==> src/rtl/id_ex_control_pkg.sv <==
// Shared opcode and ALU control encodings, plus the per-opcode control decode
// used by the ID/EX stage and the ALU control decoder.
package id_ex_control_pkg;

  localparam logic [5:0] OP_RTYPE = 6'b000000;
  localparam logic [5:0] OP_J     = 6'b000010;
  localparam logic [5:0] OP_JAL   = 6'b000011;
  localparam logic [5:0] OP_BEQ   = 6'b000100;
  localparam logic [5:0] OP_ADDI  = 6'b001000;
  localparam logic [5:0] OP_ADDIU = 6'b001001;
  localparam logic [5:0] OP_SLTI  = 6'b001010;
  localparam logic [5:0] OP_SLTIU = 6'b001011;
  localparam logic [5:0] OP_ANDI  = 6'b001100;
  localparam logic [5:0] OP_ORI   = 6'b001101;
  localparam logic [5:0] OP_XORI  = 6'b001110;
  localparam logic [5:0] OP_LUI   = 6'b001111;
  localparam logic [5:0] OP_LW    = 6'b100011;
  localparam logic [5:0] OP_SW    = 6'b101011;

  localparam logic [3:0] ALU_AND  = 4'b0000;
  localparam logic [3:0] ALU_OR   = 4'b0001;
  localparam logic [3:0] ALU_ADD  = 4'b0010;
  localparam logic [3:0] ALU_SUB  = 4'b0110;
  localparam logic [3:0] ALU_SLT  = 4'b0111;
  localparam logic [3:0] ALU_ADDU = 4'b1000;
  localparam logic [3:0] ALU_XOR  = 4'b1010;
  localparam logic [3:0] ALU_SLTU = 4'b1011;
  localparam logic [3:0] ALU_LUI  = 4'b1110;
  localparam logic [3:0] ALU_FUNC = 4'b1111;

  typedef struct packed {
    logic       legal;
    logic [3:0] aluop;
    logic       regdst;
    logic       alusrc;
    logic       signext;
    logic       memread;
    logic       memwrite;
    logic       memtoreg;
    logic       regwrite;
  } ctrl_t;

  // Unknown opcodes return all-zero controls with legal=0.
  function automatic ctrl_t decode(input logic [5:0] op);
    ctrl_t c;
    c = '0;
    c.legal = 1'b1;
    case (op)
      OP_RTYPE: begin c.aluop = ALU_FUNC; c.regdst = 1'b1; c.regwrite = 1'b1; end
      OP_ADDI:  begin c.aluop = ALU_ADD;  c.alusrc = 1'b1; c.signext = 1'b1; c.regwrite = 1'b1; end
      OP_ADDIU: begin c.aluop = ALU_ADDU; c.alusrc = 1'b1; c.signext = 1'b1; c.regwrite = 1'b1; end
      OP_SLTI:  begin c.aluop = ALU_SLT;  c.alusrc = 1'b1; c.signext = 1'b1; c.regwrite = 1'b1; end
      OP_SLTIU: begin c.aluop = ALU_SLTU; c.alusrc = 1'b1; c.signext = 1'b1; c.regwrite = 1'b1; end
      OP_ANDI:  begin c.aluop = ALU_AND;  c.alusrc = 1'b1; c.regwrite = 1'b1; end
      OP_ORI:   begin c.aluop = ALU_OR;   c.alusrc = 1'b1; c.regwrite = 1'b1; end
      OP_XORI:  begin c.aluop = ALU_XOR;  c.alusrc = 1'b1; c.regwrite = 1'b1; end
      OP_LUI:   begin c.aluop = ALU_LUI;  c.alusrc = 1'b1; c.regwrite = 1'b1; end
      OP_LW: begin
        c.aluop = ALU_ADD; c.alusrc = 1'b1; c.signext = 1'b1;
        c.memread = 1'b1; c.memtoreg = 1'b1; c.regwrite = 1'b1;
      end
      OP_SW:    begin c.aluop = ALU_ADD;  c.alusrc = 1'b1; c.signext = 1'b1; c.memwrite = 1'b1; end
      OP_BEQ:   begin c.aluop = ALU_SUB;  c.signext = 1'b1; end
      OP_J, OP_JAL: c.aluop = ALU_AND;
      default:  c.legal = 1'b0;
    endcase
    return c;
  endfunction

  // Opcodes whose rt field is a source operand rather than a destination.
  function automatic logic uses_rt(input logic [5:0] op);
    return (op == OP_RTYPE) || (op == OP_SW) || (op == OP_BEQ);
  endfunction

endpackage

==> src/rtl/id_ex_control_load_use_detect.sv <==
// Load-use hazard: the load in EX writes a register the ID instruction reads.
module load_use_detect
  import id_ex_control_pkg::*;
(
  input  logic       ex_valid,
  input  logic       ex_memread,
  input  logic [4:0] ex_rt,
  input  logic [4:0] rs,
  input  logic [4:0] rt,
  input  logic       uses_rt,
  input  logic       inst_valid,
  output logic       hazard
);

  // Register 0 is hardwired, so a load targeting it never creates a dependency.
  assign hazard = ex_valid && ex_memread && inst_valid && (ex_rt != 5'd0) &&
                  ((ex_rt == rs) || ((ex_rt == rt) && uses_rt));

endmodule

==> src/rtl/id_ex_control.sv <==
// ID/EX pipeline register with control decode, load-use stall, flush and a
// sticky illegal-opcode flag.
module id_ex_control
  import id_ex_control_pkg::*;
(
  input  logic       clk,
  input  logic       reset,
  input  logic [5:0] opcode,
  input  logic [5:0] func_in,
  input  logic [4:0] rs,
  input  logic [4:0] rt,
  input  logic [4:0] rd,
  input  logic       inst_valid,
  input  logic       flush,
  output logic [3:0] ex_aluop,
  output logic [5:0] ex_funccode,
  output logic [4:0] ex_rs,
  output logic [4:0] ex_rt,
  output logic [4:0] ex_rd,
  output logic       ex_regdst,
  output logic       ex_alusrc,
  output logic       ex_signext,
  output logic       ex_memread,
  output logic       ex_memwrite,
  output logic       ex_memtoreg,
  output logic       ex_regwrite,
  output logic       ex_valid,
  output logic       stall,
  output logic       branch,
  output logic       jump,
  output logic       illegal_op
);

  // Handshake: inst_valid marks a real instruction in ID; stall holds it there
  // (it is re-presented and issues on the first edge with stall=0); ex_valid
  // marks a real instruction in EX, and every bubble has ex_valid=0.
  ctrl_t dec;
  logic  hazard;
  logic  issue;

  assign dec = decode(opcode);

  load_use_detect u_load_use_detect (
    .ex_valid   (ex_valid),
    .ex_memread (ex_memread),
    .ex_rt      (ex_rt),
    .rs         (rs),
    .rt         (rt),
    .uses_rt    (uses_rt(opcode)),
    .inst_valid (inst_valid),
    .hazard     (hazard)
  );

  assign stall  = hazard && !flush;
  assign issue  = inst_valid && !flush && !stall;
  assign branch = issue && (opcode == OP_BEQ);
  assign jump   = issue && ((opcode == OP_J) || (opcode == OP_JAL));

  always_ff @(posedge clk or posedge reset) begin
    if (reset) begin
      ex_aluop    <= '0;
      ex_funccode <= '0;
      ex_rs       <= '0;
      ex_rt       <= '0;
      ex_rd       <= '0;
      ex_regdst   <= 1'b0;
      ex_alusrc   <= 1'b0;
      ex_signext  <= 1'b0;
      ex_memread  <= 1'b0;
      ex_memwrite <= 1'b0;
      ex_memtoreg <= 1'b0;
      ex_regwrite <= 1'b0;
      ex_valid    <= 1'b0;
      illegal_op  <= 1'b0;
    end else begin
      if (issue && dec.legal) begin
        ex_aluop    <= dec.aluop;
        ex_funccode <= func_in;
        ex_rs       <= rs;
        ex_rt       <= rt;
        ex_rd       <= rd;
        ex_regdst   <= dec.regdst;
        ex_alusrc   <= dec.alusrc;
        ex_signext  <= dec.signext;
        ex_memread  <= dec.memread;
        ex_memwrite <= dec.memwrite;
        ex_memtoreg <= dec.memtoreg;
        ex_regwrite <= dec.regwrite;
        ex_valid    <= 1'b1;
      end else begin
        ex_aluop    <= '0;
        ex_funccode <= '0;
        ex_rs       <= '0;
        ex_rt       <= '0;
        ex_rd       <= '0;
        ex_regdst   <= 1'b0;
        ex_alusrc   <= 1'b0;
        ex_signext  <= 1'b0;
        ex_memread  <= 1'b0;
        ex_memwrite <= 1'b0;
        ex_memtoreg <= 1'b0;
        ex_regwrite <= 1'b0;
        ex_valid    <= 1'b0;
      end
      // A flushed instruction never executes, so it cannot raise the flag.
      if (issue && !dec.legal)
        illegal_op <= 1'b1;
    end
  end

endmodule

==> config.mk <==
export PLATFORM = ihp-sg13g2
export DESIGN_NAME = id_ex_control
export DESIGN_NICKNAME = d
export VERILOG_FILES = /design/src/rtl/id_ex_control_pkg.sv /design/src/rtl/id_ex_control_load_use_detect.sv /design/src/rtl/id_ex_control.sv
export SDC_FILE = /design/constraint.sdc
export NUM_CORES = 1
export LEC_CHECK = 0
export ABC_CLOCK_PERIOD_IN_PS = 1500
export BUFFER_PORTS_ARGS = -buffer_cell sg13g2_buf_2
export CAP_MARGIN = 15
export CORE_UTILIZATION = 45
export CTS_CLUSTER_SIZE = 4
export DETAILED_ROUTE_END_ITERATION = 8
export PLACE_DENSITY = 0.74
export SLEW_MARGIN = 20
export SYNTH_ARGS = -nofsm -noshare
export SYNTH_HDL_FRONTEND = slang
export SYNTH_SLANG_ARGS = --single-unit
export TNS_END_PERCENT = 20
==> constraint.sdc <==
create_clock -name clk -period 1.5 [get_ports clk]
set_input_delay 0.15 -clock clk [delete_from_list [all_inputs] [get_ports clk]]
set_output_delay 0.15 -clock clk [all_outputs]
set_load 0.02 [all_outputs]
==> ihp-sg13g2_excerpts/config.mk <==
# Excerpt of ihp-sg13g2/config.mk
# A value set with ?= is a default, which the design's own settings replace.
export DONT_USE_CELLS += \
sg13g2_lgcp_1 \
sg13g2_sighold \
sg13g2_slgcp_1 \
sg13g2_dfrbp_2
export IO_PLACER_V ?= Metal2
export IO_PLACER_H ?= Metal3
export CORE_MARGIN ?= 17.5
export PLACE_DENSITY ?= 0.65
export MIN_ROUTING_LAYER    ?= Metal2
export MAX_ROUTING_LAYER    ?= Metal5
==> ihp-sg13g2_excerpts/tech.lef <==
# Excerpt of ihp-sg13g2/lef/sg13g2_tech.lef
LAYER Metal2
  TYPE ROUTING ;
  DIRECTION VERTICAL ;
  PITCH 0.48 ;
  WIDTH 0.20 ;
END Metal2
LAYER Metal3
  TYPE ROUTING ;
  DIRECTION HORIZONTAL ;
  PITCH 0.42 ;
  WIDTH 0.20 ;
END Metal3
LAYER Metal4
  TYPE ROUTING ;
  DIRECTION VERTICAL ;
  PITCH 0.48 ;
  WIDTH 0.20 ;
END Metal4
LAYER Metal5
  TYPE ROUTING ;
  DIRECTION HORIZONTAL ;
  PITCH 0.42 ;
  WIDTH 0.20 ;
END Metal5
# Excerpt of ihp-sg13g2/lef/sg13g2_stdcell.lef
SITE CoreSite
  CLASS CORE ;
  SIZE 0.48 BY 3.78 ;
END CoreSite
==> ihp-sg13g2_excerpts/setRC.tcl <==
# Excerpt of ihp-sg13g2/setRC.tcl
# Resistance in kohm and capacitance in pF, per um of wire. Final timing uses extracted values instead.
set_layer_rc -layer Metal2 -resistance 2.53519E-03 -capacitance 1.69121E-04
set_layer_rc -layer Metal3 -resistance 1.54329E-03 -capacitance 1.82832E-04
set_layer_rc -layer Metal4 -resistance 6.31424E-04 -capacitance 1.66454E-04
set_layer_rc -layer Metal5 -resistance 6.84051E-04 -capacitance 8.57431E-05
set_wire_rc -signal -resistance 2.07259E-03 -capacitance 1.73072E-04
set_wire_rc -clock -resistance 2.48603E-03 -capacitance 1.44812E-04
==> ihp-sg13g2_excerpts/cells.lib <==
/* Excerpt of the cell library that the flow read, with its values unchanged. Cells: for some kinds
   of gate, the type with the most instances after synthesis (run 1). It also covers part of the
   worst setup path after layout (run 1). Delay tables are given for some arcs of that path, cut to
   the rows and columns near its slews and loads. Where several tables fit an arc's edges, the
   slowest sets its delay; tables that set no delay on this path are left out. The other tables are
   samples, cut to their first index points. Everything else is left out. */
/* ihp-sg13g2/lib/sg13g2_stdcell_typ_1p20V_25C.lib */
library (sg13g2_stdcell_typ_1p20V_25C) {
  delay_model : table_lookup;
  capacitive_load_unit (1,pf);
  leakage_power_unit : "1pW";
  time_unit : "1ns";
  voltage_unit : "1V";
  nom_temperature : 25;
  nom_voltage : 1.2;
  operating_conditions (sg13g2_stdcell_typ_1p20V_25C) {
    process : 1;
    temperature : 25;
    voltage : 1.2;
  }
  lu_table_template (TIMING_DELAY_7x7ds1) {
    variable_1 : input_net_transition;
    variable_2 : total_output_net_capacitance;
  }
  power_lut_template (passive_POWER_7x1ds1) {
    variable_1 : input_transition_time;
  }
  cell (sg13g2_a21o_2) {
    area : 14.5152;
    pin (X) {
      direction : "output";
      function : "((A1*A2)+B1)";
      timing () {
        related_pin : "B1";
        timing_sense : positive_unate;
        timing_type : combinational;
        when : "(A1 * !A2)";
        cell_fall (TIMING_DELAY_7x7ds1) {
          index_1 ("0.0186, 0.0966, 0.174");
          index_2 ("0.001, 0.0468");
          values ( \
            "0.115742, 0.192986", \
            "0.149941, 0.227516", \
            "0.178189, 0.256936" \
          );
        }
      }
    }
    pin (A1) {
      direction : "input";
      capacitance : 0.00289873;
    }
    pin (A2) {
      direction : "input";
      capacitance : 0.00289238;
    }
    pin (B1) {
      direction : "input";
      capacitance : 0.00274853;
    }
  }
  cell (sg13g2_and2_1) {
    area : 9.072;
    cell_leakage_power : 137.61;
    pin (X) {
      direction : "output";
      function : "(A*B)";
    }
    pin (A) {
      direction : "input";
      capacitance : 0.00254256;
    }
    pin (B) {
      direction : "input";
      capacitance : 0.00253612;
    }
  }
  cell (sg13g2_buf_2) {
    area : 9.072;
    pin (X) {
      direction : "output";
      function : "A";
      timing () {
        related_pin : "A";
        timing_sense : positive_unate;
        timing_type : combinational;
        cell_rise (TIMING_DELAY_7x7ds1) {
          index_1 ("0.0966, 0.174, 0.3294");
          index_2 ("0.001, 0.0468, 0.078");
          values ( \
            "0.0935084, 0.164723, 0.20844", \
            "0.117733, 0.190429, 0.234213", \
            "0.152792, 0.229717, 0.272788" \
          );
        }
      }
    }
    pin (A) {
      direction : "input";
      capacitance : 0.00261926;
    }
  }
  cell (sg13g2_dfrbpq_1) {
    area : 48.9888;
    cell_leakage_power : 510.516;
    pin (Q) {
      direction : "output";
      function : "IQ";
      timing () {
        related_pin : "CLK";
        timing_sense : non_unate;
        timing_type : rising_edge;
        cell_fall (TIMING_DELAY_7x7ds1) {
          index_1 ("0.0186, 0.0966");
          index_2 ("0.0234, 0.039");
          values ( \
            "0.209118, 0.243731", \
            "0.246853, 0.281603" \
          );
        }
      }
    }
    pin (CLK) {
      direction : "input";
      capacitance : 0.00276968;
      internal_power () {
        rise_power (passive_POWER_7x1ds1) {
          index_1 ("0.0186, 0.0966, 0.174");
          values ( \
            "0.0110468, 0.0106605, 0.0106869" \
          );
        }
      }
    }
    pin (D) {
      direction : "input";
      capacitance : 0.00141962;
    }
    pin (RESET_B) {
      direction : "input";
      capacitance : 0.00508666;
    }
    ff (IQ,IQN) {
      clear : "RESET_B'";
      clocked_on : "CLK";
      next_state : "D";
    }
  }
  cell (sg13g2_inv_1) {
    area : 5.4432;
    cell_leakage_power : 63.0032;
    pin (Y) {
      direction : "output";
      function : "!(A)";
    }
    pin (A) {
      direction : "input";
      capacitance : 0.00286745;
    }
  }
  cell (sg13g2_nor2_1) {
    area : 7.2576;
    cell_leakage_power : 82.9235;
    pin (Y) {
      direction : "output";
      function : "!(A+B)";
    }
    pin (A) {
      direction : "input";
      capacitance : 0.00304068;
    }
    pin (B) {
      direction : "input";
      capacitance : 0.00291906;
    }
  }
  cell (sg13g2_nor2b_2) {
    area : 12.7008;
    pin (Y) {
      direction : "output";
      function : "!(A+!B_N)";
      timing () {
        related_pin : "B_N";
        timing_sense : positive_unate;
        timing_type : combinational;
        cell_rise (TIMING_DELAY_7x7ds1) {
          index_1 ("0.0186, 0.0966, 0.174");
          index_2 ("0.001, 0.0468, 0.078");
          values ( \
            "0.0785573, 0.213982, 0.30378", \
            "0.116584, 0.252127, 0.34221", \
            "0.14183, 0.278166, 0.368214" \
          );
        }
      }
    }
    pin (A) {
      direction : "input";
      capacitance : 0.00567165;
    }
    pin (B_N) {
      direction : "input";
      capacitance : 0.00268047;
    }
  }
  cell (sg13g2_nor3_1) {
    area : 9.072;
    pin (Y) {
      direction : "output";
      function : "!(A+B+C)";
      timing () {
        related_pin : "B";
        timing_sense : negative_unate;
        timing_type : combinational;
        cell_rise (TIMING_DELAY_7x7ds1) {
          index_1 ("0.0186, 0.0966");
          index_2 ("0.001, 0.0234");
          values ( \
            "0.0713288, 0.270165", \
            "0.0964829, 0.298894" \
          );
        }
      }
    }
    pin (A) {
      direction : "input";
      capacitance : 0.00301098;
    }
    pin (B) {
      direction : "input";
      capacitance : 0.00302226;
    }
    pin (C) {
      direction : "input";
      capacitance : 0.00289876;
    }
  }
  cell (sg13g2_nor4_1) {
    area : 10.8864;
    pin (Y) {
      direction : "output";
      function : "!(A+B+C+D)";
      timing () {
        related_pin : "A";
        timing_sense : negative_unate;
        timing_type : combinational;
        cell_fall (TIMING_DELAY_7x7ds1) {
          index_1 ("0.0186, 0.0966, 0.174");
          index_2 ("0.001, 0.0234");
          values ( \
            "0.0294734, 0.0841917", \
            "0.0639679, 0.132061", \
            "0.0853392, 0.169681" \
          );
        }
      }
    }
    pin (A) {
      direction : "input";
      capacitance : 0.00298675;
    }
    pin (B) {
      direction : "input";
      capacitance : 0.003003;
    }
    pin (C) {
      direction : "input";
      capacitance : 0.00297233;
    }
    pin (D) {
      direction : "input";
      capacitance : 0.00283259;
    }
  }
  cell (sg13g2_xnor2_1) {
    area : 14.5152;
    cell_leakage_power : 194.767;
    pin (Y) {
      direction : "output";
      function : "!(A^B)";
    }
    pin (A) {
      direction : "input";
      capacitance : 0.00562179;
    }
    pin (B) {
      direction : "input";
      capacitance : 0.00508831;
    }
  }
}
# The excerpt's cells in the synthesized netlist (run 1)
# synth_cells_by_type
cell_type	count	area_um2
dfrbpq_1	33	1616.6
and2_1	26	235.9
xnor2_1	10	145.2
nor2_1	10	72.6
nor3_1	9	81.6
inv_1	7	38.1
nor4_1	5	54.4
nor2b_2	3	38.1
buf_2	1	9.1
types not in the excerpt (20)	47	622.3
total	151	2913.9

# Worst setup path after layout (run 1), arc by arc
# With extracted wires. A load is pins plus wire; the timer also models wire resistance, so a delay can differ from the table's value at that load.
# layout_path_start
kind	flip-flop to output port
launch_clk_at_ns	0.2150
# layout_path_arcs
cell_type	arc	edges	input_wire_delay_ns	in_slew_ns	fanout	load_pF	cell_delay_ns
dfrbpq_1	CLK -> Q	rise -> fall	0.0000	0.0385	4	0.0239	0.2197
nor4_2	C -> Y	fall -> rise	0.0002	0.0792	1	0.0038	0.1270
nor2b_2	B_N -> Y	rise -> rise	0.0000	0.0998	3	0.0154	0.1602
nor4_1	A -> Y	rise -> fall	0.0001	0.0878	1	0.0043	0.0699
a21o_2	B1 -> X	fall -> fall	0.0000	0.0462	8	0.0388	0.1908
nor3_1	B -> Y	fall -> rise	0.0010	0.0864	1	0.0056	0.1345
buf_2	A -> X	rise -> rise	0.0001	0.1141	1	0.0222	0.1319
# layout_capture
arrival_ns	1.2509
required_ns	1.3500
slack_ns	0.0991

==> metrics, run 1 <==
Seq cells post-synth=33; clk root buf=buf_4; final hold viol count=0; R2R Setup Slk=0.17 ns; Via density=between 5 and 6; All-Layer GR Usage=5.636%; CP peak stage delay=roughly 0.22 ns; ranking of synthesized cells by area=dfrbpq_1 (55%), and2_1 (8.1%), xnor2_1 (5.0%); Mean Syn Cell Area=19.30 sq um; clk_skew=around 0.0033 ns; share of cells above drive strength 1=a little over a third; Final setup viols=0; Fin Setup TNS=0 ns; Max-slew headroom=91.52%; Crit path required time=1.35 ns; ant diodes=0; clock transition at the registers of the reported paths=0.04 ns; most numerous cell in the Yosys netlist=dfrbpq_1; post-layout util=59.55%; Synth cell types=29; CP Class=reg -> out; total gr overflow=0; pins over their fanout limit=0; routed len/inst=22.24 microns; Synth Instances=approximately 150; Die ar.=roughly 13000 sq um; Worst Setup Start Kind=flip-flop; Synth top area share=55.48%; P&R area growth vs syn=23.85%; largest family of logic cells by synthesized area=simple AND/OR/NAND/NOR gates; cts bufs inserted=9; Hold WC Path Type=in -> reg; Fillers=327; layout net count=268; Synth area leader=dfrbpq_1; # DRC=0; xor and xnor area share after synthesis=5.480%; Hold Path Stages=2; Final Wtd Congestion=0.5584; crit end category=output pin; antenna violations before repair=0; Row Count=20; R2R Path End=ex_rd[3]; slew at the pin closest to its max-slew limit=0.2126 ns; Synth warnings=1; Seq/Total Area, Yosys=55.48%; Power Density=around 490 nW/um^2; WP data arrival=1.25 ns; Peak Freq=slightly above 700 MHz; Reg2Reg Depth=8; H-tree lvl count=3; max-cap violations=0; slowest CP cell=dfrbpq_1; mapped cell area=between 2000 and 3000 sq um; fin crit period=1.401 ns; I/O pins=just under 70; initial DRC count=38; Die Ht=approximately 120 microns; simple-gate share of the synthesized area=about a quarter; CTS tree=done; Core ar.=6060 sq um; Post-Route WL=about 5400 microns; vias in the first global route=1260; multiplexer share of the synthesized area=0%; First-pass DRT Iterations=4; r2r startpoint=ex_rt[1]; Metal3 WL post-DR=2198 microns; Hold Path Sink=ex_rd[0]; Post-Place Cells=223; Die Span X=roughly 120 microns; RSZ-0062 raised after global routing=false; Max Root-Sink Buffers=2; Metal4 wire length=33 microns; vias post-DR=1244; Synth top cells by count=dfrbpq_1 (33), and2_1 (26), nor2_1 (10), xnor2_1 (10), nor3_1 (9); CTS sink count=33; worst skew pair latency=about 0.22 ns; post-synth net total=182; CP Buf/Inv Count=1; Post-Layout Cell Count=approximately 240; tapcell count=0; post-synthesis compound-gate area fraction=5.103%; Max Slew Vio Count=0; ANT nets after route=0; DP HPWL=4430 microns; largest net degree at the start of global routing=9; crit-path cells=nor4_2 -> nor2b_2 -> nor4_1 -> a21o_2 -> nor3_1 -> buf_2; period utilization=93.39%; PortBufs=67; Metal2 Routed Length=3151 microns; global-route wire length before repair=8164 microns; Synth Flop Type=dfrbpq_1; critical path's top delay family=simple AND/OR/NAND/NOR gates; leakage=172.7 nW; run status=finished, final reports clean; Peak VDD IR=2112 uV; Initial Utilization=between 40 and 50%; Hold Startpoint=rd[0]; critical-path maximum fanout=8
layout by cell type (no fill, tap or decap), drive strengths merged:
master,n
and3,1
nand2b,3
xor2,1
buf,94
nor4,6
nand4,3
inv,14
or3,1
nand2,4
a21oi,6
a21o,1
a22oi,2
nor3,11
o21ai,5
nand3,4
nor2b,5
nor2,10
a221oi,1
and4,1
xnor2,10
dfrbpq,33
and2,26
through the flow:
step	cell area (sq um)	setup slack (ns)	total power [W]	hold slack (ns)
after floorplan	2914	0.1994	0.001297	0.2365
after global placement	3400	0.2233	0.001334	0.2759
after detailed placement	3400	0.1805	0.001335	0.2852
after CTS	3569	0.02372	0.001768	0.06732
after global routing	3609	0.003767	0.001818	0.04981
final	3609	0.09912	0.001756	0.07531
cells by family after synthesis:
| kind of cell | after synthesis |
|---|---|
| flops | 33 |
| simple gates | 75 |
| buf+inv | 17 |
| compound gates | 15 |
| xor+xnor | 11 |
what timing repair did:
action | CTS | global route
gates resized for setup | 0 | 5
hold buffers | 0 | 0
endpoints found under the setup margin | 0 | 3
setup buffers | 0 | 3
metal layers:
| metal | up-vias | part of all wire, % | GRT usage [%] |
|---|---|---|---|
| Metal1 | 708 | - | - |
| Metal2 | 522 | 59 | 14.95 |
| Metal3 | 14 | 41 | 8.436 |
| Metal4 | 0 | 0.61 | 0 |
| Metal5 | - | 0 | 0 |
flip-flops by register name, indices dropped and copies added, names as in the netlist, 4 cells and up:
signal	count
ex_aluop	4
ex_rs	5
ex_funccode	6
ex_rd	5
ex_rt	5
report_power, final:
| group | switching, W | internal [W] |
|---|---|---|
| combinational | 0.0000674 | 0.0000556 |
| sequential | 0.00000299 | 0.00120 |
| clock | 0.000200 | 0.000233 |
worst max path at each step:
stage                   from             end  slack (ns)  cells after the start
floorplan           ex_rt[2]            jump        0.20                      6
detailed placement  ex_rt[0]  ex_funccode[4]        0.18                      7
CTS                 ex_rt[0]            jump        0.02                      6
global route        ex_rt[3]            jump       0.004                      6
global placement    ex_rt[2]        ex_rd[4]        0.22                      7
finish              ex_rt[1]          branch         0.1                      6
final cells by class:
type                    instances  area, sq um  area share (%)
repair buffers                 85        740.3           20.51
clock buffers                   9        130.6           3.620
clock inverters                 7        38.10           1.056
flip-flops and latches         33         1620           44.90
inverters                       7        38.10           1.056
multi-input cells             101         1041           28.86
No activity file was read; power rests on OpenSTA's default activity.
==> run 2, diff against run 1 <==
--- a/config.mk
+++ b/config.mk
@@ -11,7 +11,9 @@
 export CORE_UTILIZATION = 45
 export CTS_CLUSTER_SIZE = 4
 export DETAILED_ROUTE_END_ITERATION = 8
+export HOLD_SLACK_MARGIN = 0.12
 export PLACE_DENSITY = 0.74
+export SKIP_CTS_REPAIR_TIMING = 1
 export SLEW_MARGIN = 20
 export SYNTH_ARGS = -nofsm -noshare
 export SYNTH_HDL_FRONTEND = slang
==> metrics, run 2 (same netlist as run 1, synthesis figures left out) <==
CTS tree=done; Hold Startpoint=inst_valid; global-route wire length before repair=between 8000 and 9000 microns; Peak VDD IR=2112 uV; critical-path maximum fanout=8; antenna violations before repair=0; Hold Path Sink=ex_memtoreg; Max Root-Sink Buffers=2; run status=finished, final reports clean; clk_skew=0.002947 ns; Power Density=452.8 nW/um^2; clk root buf=buf_4; P_sw=between 0.0002 and 0.0003 W; Post-Route WL=5763 microns; DR top layer=Metal4; final hold viol count=0; ant diodes=0; WP data arrival=1.28 ns; Reg2Reg Depth=8; Die ar.=between 10000 and 15000 sq um; Max Slew Vio Count=0; vias in the first global route=1260; H-tree lvl count=3; cts bufs inserted=9; sequential share of power=67.1%; R2R Path End=ex_rd[3]; Worst setup startpoint=rs[1]; Metal2 Routed Length=3417 microns; clock transition at the registers of the reported paths=0.04 ns; P_int=~0.0015 W; Row Count=20; Metal3 WL post-DR=2282 microns; routed len/inst=21.91 microns; leakage=roughly 160 nW; vias post-DR=approximately 1300; total gr overflow=0; share of cells above drive strength 1=between 30% and 40%; Post-Place Cells=223; R2R Setup Slk=0.15 ns; final setup margin=0.07192 ns; r2r startpoint=ex_rt[2]; largest net degree at the start of global routing=9; Largest Register=ex_funccode; Crit path required time=1.35 ns; commonest cells after routing, fill and taps aside=buf_2 (68), dfrbpq_1 (31), and2_1 (26); layout net count=289; Logic pwr share=8.8%; slew at the pin closest to its max-slew limit=~0.22 ns; Worst Setup Start Kind=input port; initial DRC count=36; Post-Layout Cell Count=263; max reg flops=6; Max-slew headroom=91.37%; Final Wtd Congestion=0.5584; I/O pins=68; tapcell count=0; RSZ-0062 raised after global routing=false; post-layout util=65.21%; Die Span X=between 100 and 150 microns; Fillers=297; Initial Utilization=48.08%; Metal4 wire length=63 microns; max-cap violations=0; crit end category=output pin; All-Layer GR Usage=5.636%; setup slack after placement=0.1805 ns; Hold WS=between 0.15 and 0.2 ns; CTS sink count=33; Sw Ratio=15.30%; Fin Setup TNS=0 ns; CP Class=in -> out; Peak Freq=700.2 MHz; Hold WC Path Type=in -> reg; fin crit period=1.428 ns; pins over their fanout limit=0; Core ar.=6060 sq um; # DRC=0; Die Ht=roughly 120 microns; Via density=5.110; DP HPWL=between 4000 and 5000 microns; PortBufs=67; P&R area growth vs syn=35.62%; ANT nets after route=0; clock power share=24.1%; most common cell after layout, fill and taps aside=buf_2; worst skew pair latency=0.22 ns; Final setup viols=0; Hold Path Stages=3; period utilization=95.21%; First-pass DRT Iterations=4
run 2: area by class of cell:
type	instances	area (sq um)	share of cell area, %
clock buffers	9	130.6	3.306
repair buffers	106	1083	27.41
clock inverters	7	38.10	0.9642
flip-flops and latches	33	1620	41.00
inverters	7	38.10	0.9642
multi-input cells	101	1041	26.35
run 2: power groups by stage:
| stage | Clock, W | Combinational, W | Sequential [W] |
|---|---|---|---|
| 2_1_floorplan | 0 | 0.0000780 | 0.00122 |
| 3_3_place_gp | 0 | 0.000121 | 0.00121 |
| 3_5_place_dp | 0 | 0.000121 | 0.00121 |
| 4_1_cts | 0.000446 | 0.000122 | 0.00120 |
| 5_1_grt | 0.000482 | 0.000171 | 0.00120 |
| 6_report | 0.000431 | 0.000157 | 0.00120 |
run 2: stage by stage:
stage / area [sq um] / power, W
5_1_grt: 3952 / 0.001853
3_3_place_gp: 3400 / 0.001334
6_report: 3952 / 0.001790
3_5_place_dp: 3400 / 0.001335
4_1_cts: 3569 / 0.001768
2_1_floorplan: 2914 / 0.001297
run 2: critical path, stage by stage:
cell	delay (ns)
dlygate4sd3_1	0.37
buf_2	0.09
xnor2_1	0.07
nand3_1	0.12
nor4_1	0.14
a21o_2	0.17
nor4_2	0.06
buf_2	0.11
run 2: worst max-delay path by stage:
stage | endpoint | slack (ns) | cells after the start
6_report | jump | 0.07 | 8
5_1_grt | jump | 0.004 | 6
4_1_cts | jump | 0.02 | 6
3_5_place_dp | ex_funccode[4] | 0.18 | 7
3_3_place_gp | ex_rd[4] | 0.22 | 7
2_1_floorplan | jump | 0.20 | 6
run 2: layer usage:
metal   track usage, %  vias to the layer above
Metal3           8.436                       12
Metal1               -                      749
Metal4               0                        0
Metal5               0                        -
Metal2           14.95                      583
==> run 3, diff against run 2 <==
--- a/config.mk
+++ b/config.mk
@@ -12,10 +12,11 @@
 export CTS_CLUSTER_SIZE = 4
 export DETAILED_ROUTE_END_ITERATION = 8
 export HOLD_SLACK_MARGIN = 0.12
-export PLACE_DENSITY = 0.74
+export PLACE_DENSITY = 0.76
 export SKIP_CTS_REPAIR_TIMING = 1
 export SLEW_MARGIN = 20
 export SYNTH_ARGS = -nofsm -noshare
 export SYNTH_HDL_FRONTEND = slang
+export SYNTH_HIERARCHICAL = 1
 export SYNTH_SLANG_ARGS = --single-unit
 export TNS_END_PERCENT = 20
==> metrics, run 3 <==
crit end category=output pin; vias in the first global route=approximately 1200; commonest cells after routing, fill and taps aside=buf_2 (68), dfrbpq_1 (29), and2_1 (23); clk_skew=0.004160 ns; Hold WC Path Type=in -> reg; Hold Startpoint=opcode[3]; post-layout util=65.94%; Mean Syn Cell Area=20.08 sq um; Hold WS=0.1690 ns; RSZ-0062 raised after global routing=false; r2r startpoint=ex_rt[0]; Core ar.=between 5000 and 6000 sq um; clock transition at the registers of the reported paths=0.04 ns; Max Slew Vio Count=0; Crit path required time=roughly 1.4 ns; Synth area leader=dfrbpq_1; layout net count=approximately 270; share of cells above drive strength 1=between 30 and 40%; CTS tree=done; tapcell count=0; most numerous cell in the Yosys netlist=dfrbpq_1; Synth Instances=approximately 130; leakage=152.0 nW; R2R Setup Slk=0.20 ns; WP data arrival=1.24 ns; ant diodes=0; P_int=0.001524 W; GRT Metal4 Usage=0%; mapped cell area=2671 sq um; Post-Route WL=5873 microns; max-cap violations=0; P&R area growth vs syn=42.46%; All-Layer GR Usage=between 6 and 7%; sequential share of power=about two thirds; clock power share=24.5%; initial DRC count=73; Final setup viols=0; I/O pins=a little under 70; Max-slew headroom=91.96%; global-route track usage on Metal3=9.225%; # DRC=0; global-route wire length before repair=8265 microns; pins over their fanout limit=0; grt peak-use layer=Metal2; Die Span X=112.0 microns; routed len/inst=between 20 and 25 microns; Peak VDD IR=2765 uV; CP Class=reg -> out; H-tree lvl count=3; PortBufs=between 60 and 70; max reg flops=6; worst skew pair latency=0.22 ns; Synth cell types=27; Largest Register=ex_funccode; Synth warnings=4; Max Root-Sink Buffers=2; fin crit period=1.386 ns; P_sw=0.0002863 W; Logic pwr share=a little under 9%; Worst setup startpoint=ex_rt[0]; cts bufs inserted=9; Seq/Total Area, Yosys=60.53%; run status=finished, final reports clean; Initial Utilization=46.29%; Peak Freq=about 700 MHz; slew at the pin closest to its max-slew limit=0.2016 ns; Synth Flop Type=dfrbpq_1; critical-path maximum fanout=4; Power Density=475.9 nW/um^2; Worst Setup Start Kind=flip-flop; Synth top area share=60.53%; CTS sink count=33; ranking of synthesized cells by area=dfrbpq_1 (61%), and2_1 (7.8%), xor2_1 (3.8%); DP HPWL=4429 microns; Seq cells post-synth=33; post-synth net total=around 160; period utilization=92.39%; vias post-DR=~1300; Final Wtd Congestion=0.4897; total gr overflow=0; Die Ht=112.0 microns; ANT nets after route=0; Via density=between 5 and 6; final hold viol count=0; Sw Ratio=15.81%; largest net degree at the start of global routing=9; Metal2 Use GR=16.71%; most common cell after layout, fill and taps aside=buf_2; Synth top cells by count=dfrbpq_1 (33), and2_1 (23), a21oi_1 (9), nor2_1 (9); clk root buf=buf_4; First-pass DRT Iterations=4; Die ar.=12550 sq um; Row Count=20; antenna violations before repair=0; Fillers=281
## run 3: power groups by stage
stage | logic, W | clock network (W) | registers, W
after detailed placement | 0.000123 | 0 | 0.00122
after global placement | 0.000120 | 0 | 0.00122
after global routing | 0.000174 | 0.000495 | 0.00121
after floorplan | 0.0000616 | 0 | 0.00123
final | 0.000160 | 0.000443 | 0.00121
after CTS | 0.000124 | 0.000453 | 0.00121
## run 3: kinds of logic (layout without fill, tap and decap cells)
logic type      count (synthesis)  count (layout)  share of synthesized area [%]
simple gates                   62              62                          21.20
mux                             1               1                         0.7473
flops                          33              33                          60.53
buf+inv                         9             121                          4.959
xor+xnor                       11              11                          5.978
compound gates                 17              17                          6.590
## run 3: cell type report
type,instances,area [sq um],area share [%]
clock buffers,9,130.6,3.433
clock inverters,7,38.10,1.001
inverters,5,32.66,0.8584
multi-input cells,91,939.9,24.70
flip-flops and latches,33,1624,42.68
repair buffers,100,1040,27.32
## run 3: metal layers
metal	part of all wire (%)	routed length (microns)
Metal5	0	0
Metal4	2.6	154
Metal3	40	2346
Metal2	57	3372
## run 3: through the flow
stage | area, sq um | setup slack (ns) | instances | TNS (ns) | power, W
after floorplan | 2671 | 0.1662 | 133 | 0 | 0.001290
after global placement | 3253 | 0.06492 | 206 | 0 | 0.001340
after detailed placement | 3253 | -0.01027 | 206 | -0.06591 | 0.001343
after CTS | 3422 | -0.005648 | 222 | -0.009411 | 0.001783
after global routing | 3805 | 0.002945 | 245 | 0 | 0.001876
final | 3805 | 0.1142 | 245 | 0 | 0.001811
## run 3: worst paths after layout
path	end	cells after the start
max in group asynchronous	ex_rt[2]	4
hold / removal	ex_alusrc	3
setup reg to reg	ex_rd[1]	10
setup / recovery	jump	8
min in group asynchronous	ex_rs[1]	2
hold reg to reg	illegal_op	1
## run 3: worst max-delay path, cell delays in order, from the launching register on
cell,delay (ns)
dfrbpq_2,0.21
xor2_1,0.11
nor4_2,0.16
nand3_1,0.10
a21oi_1,0.13
nor2_2,0.06
nand3_1,0.08
nor2_1,0.06
buf_2,0.10
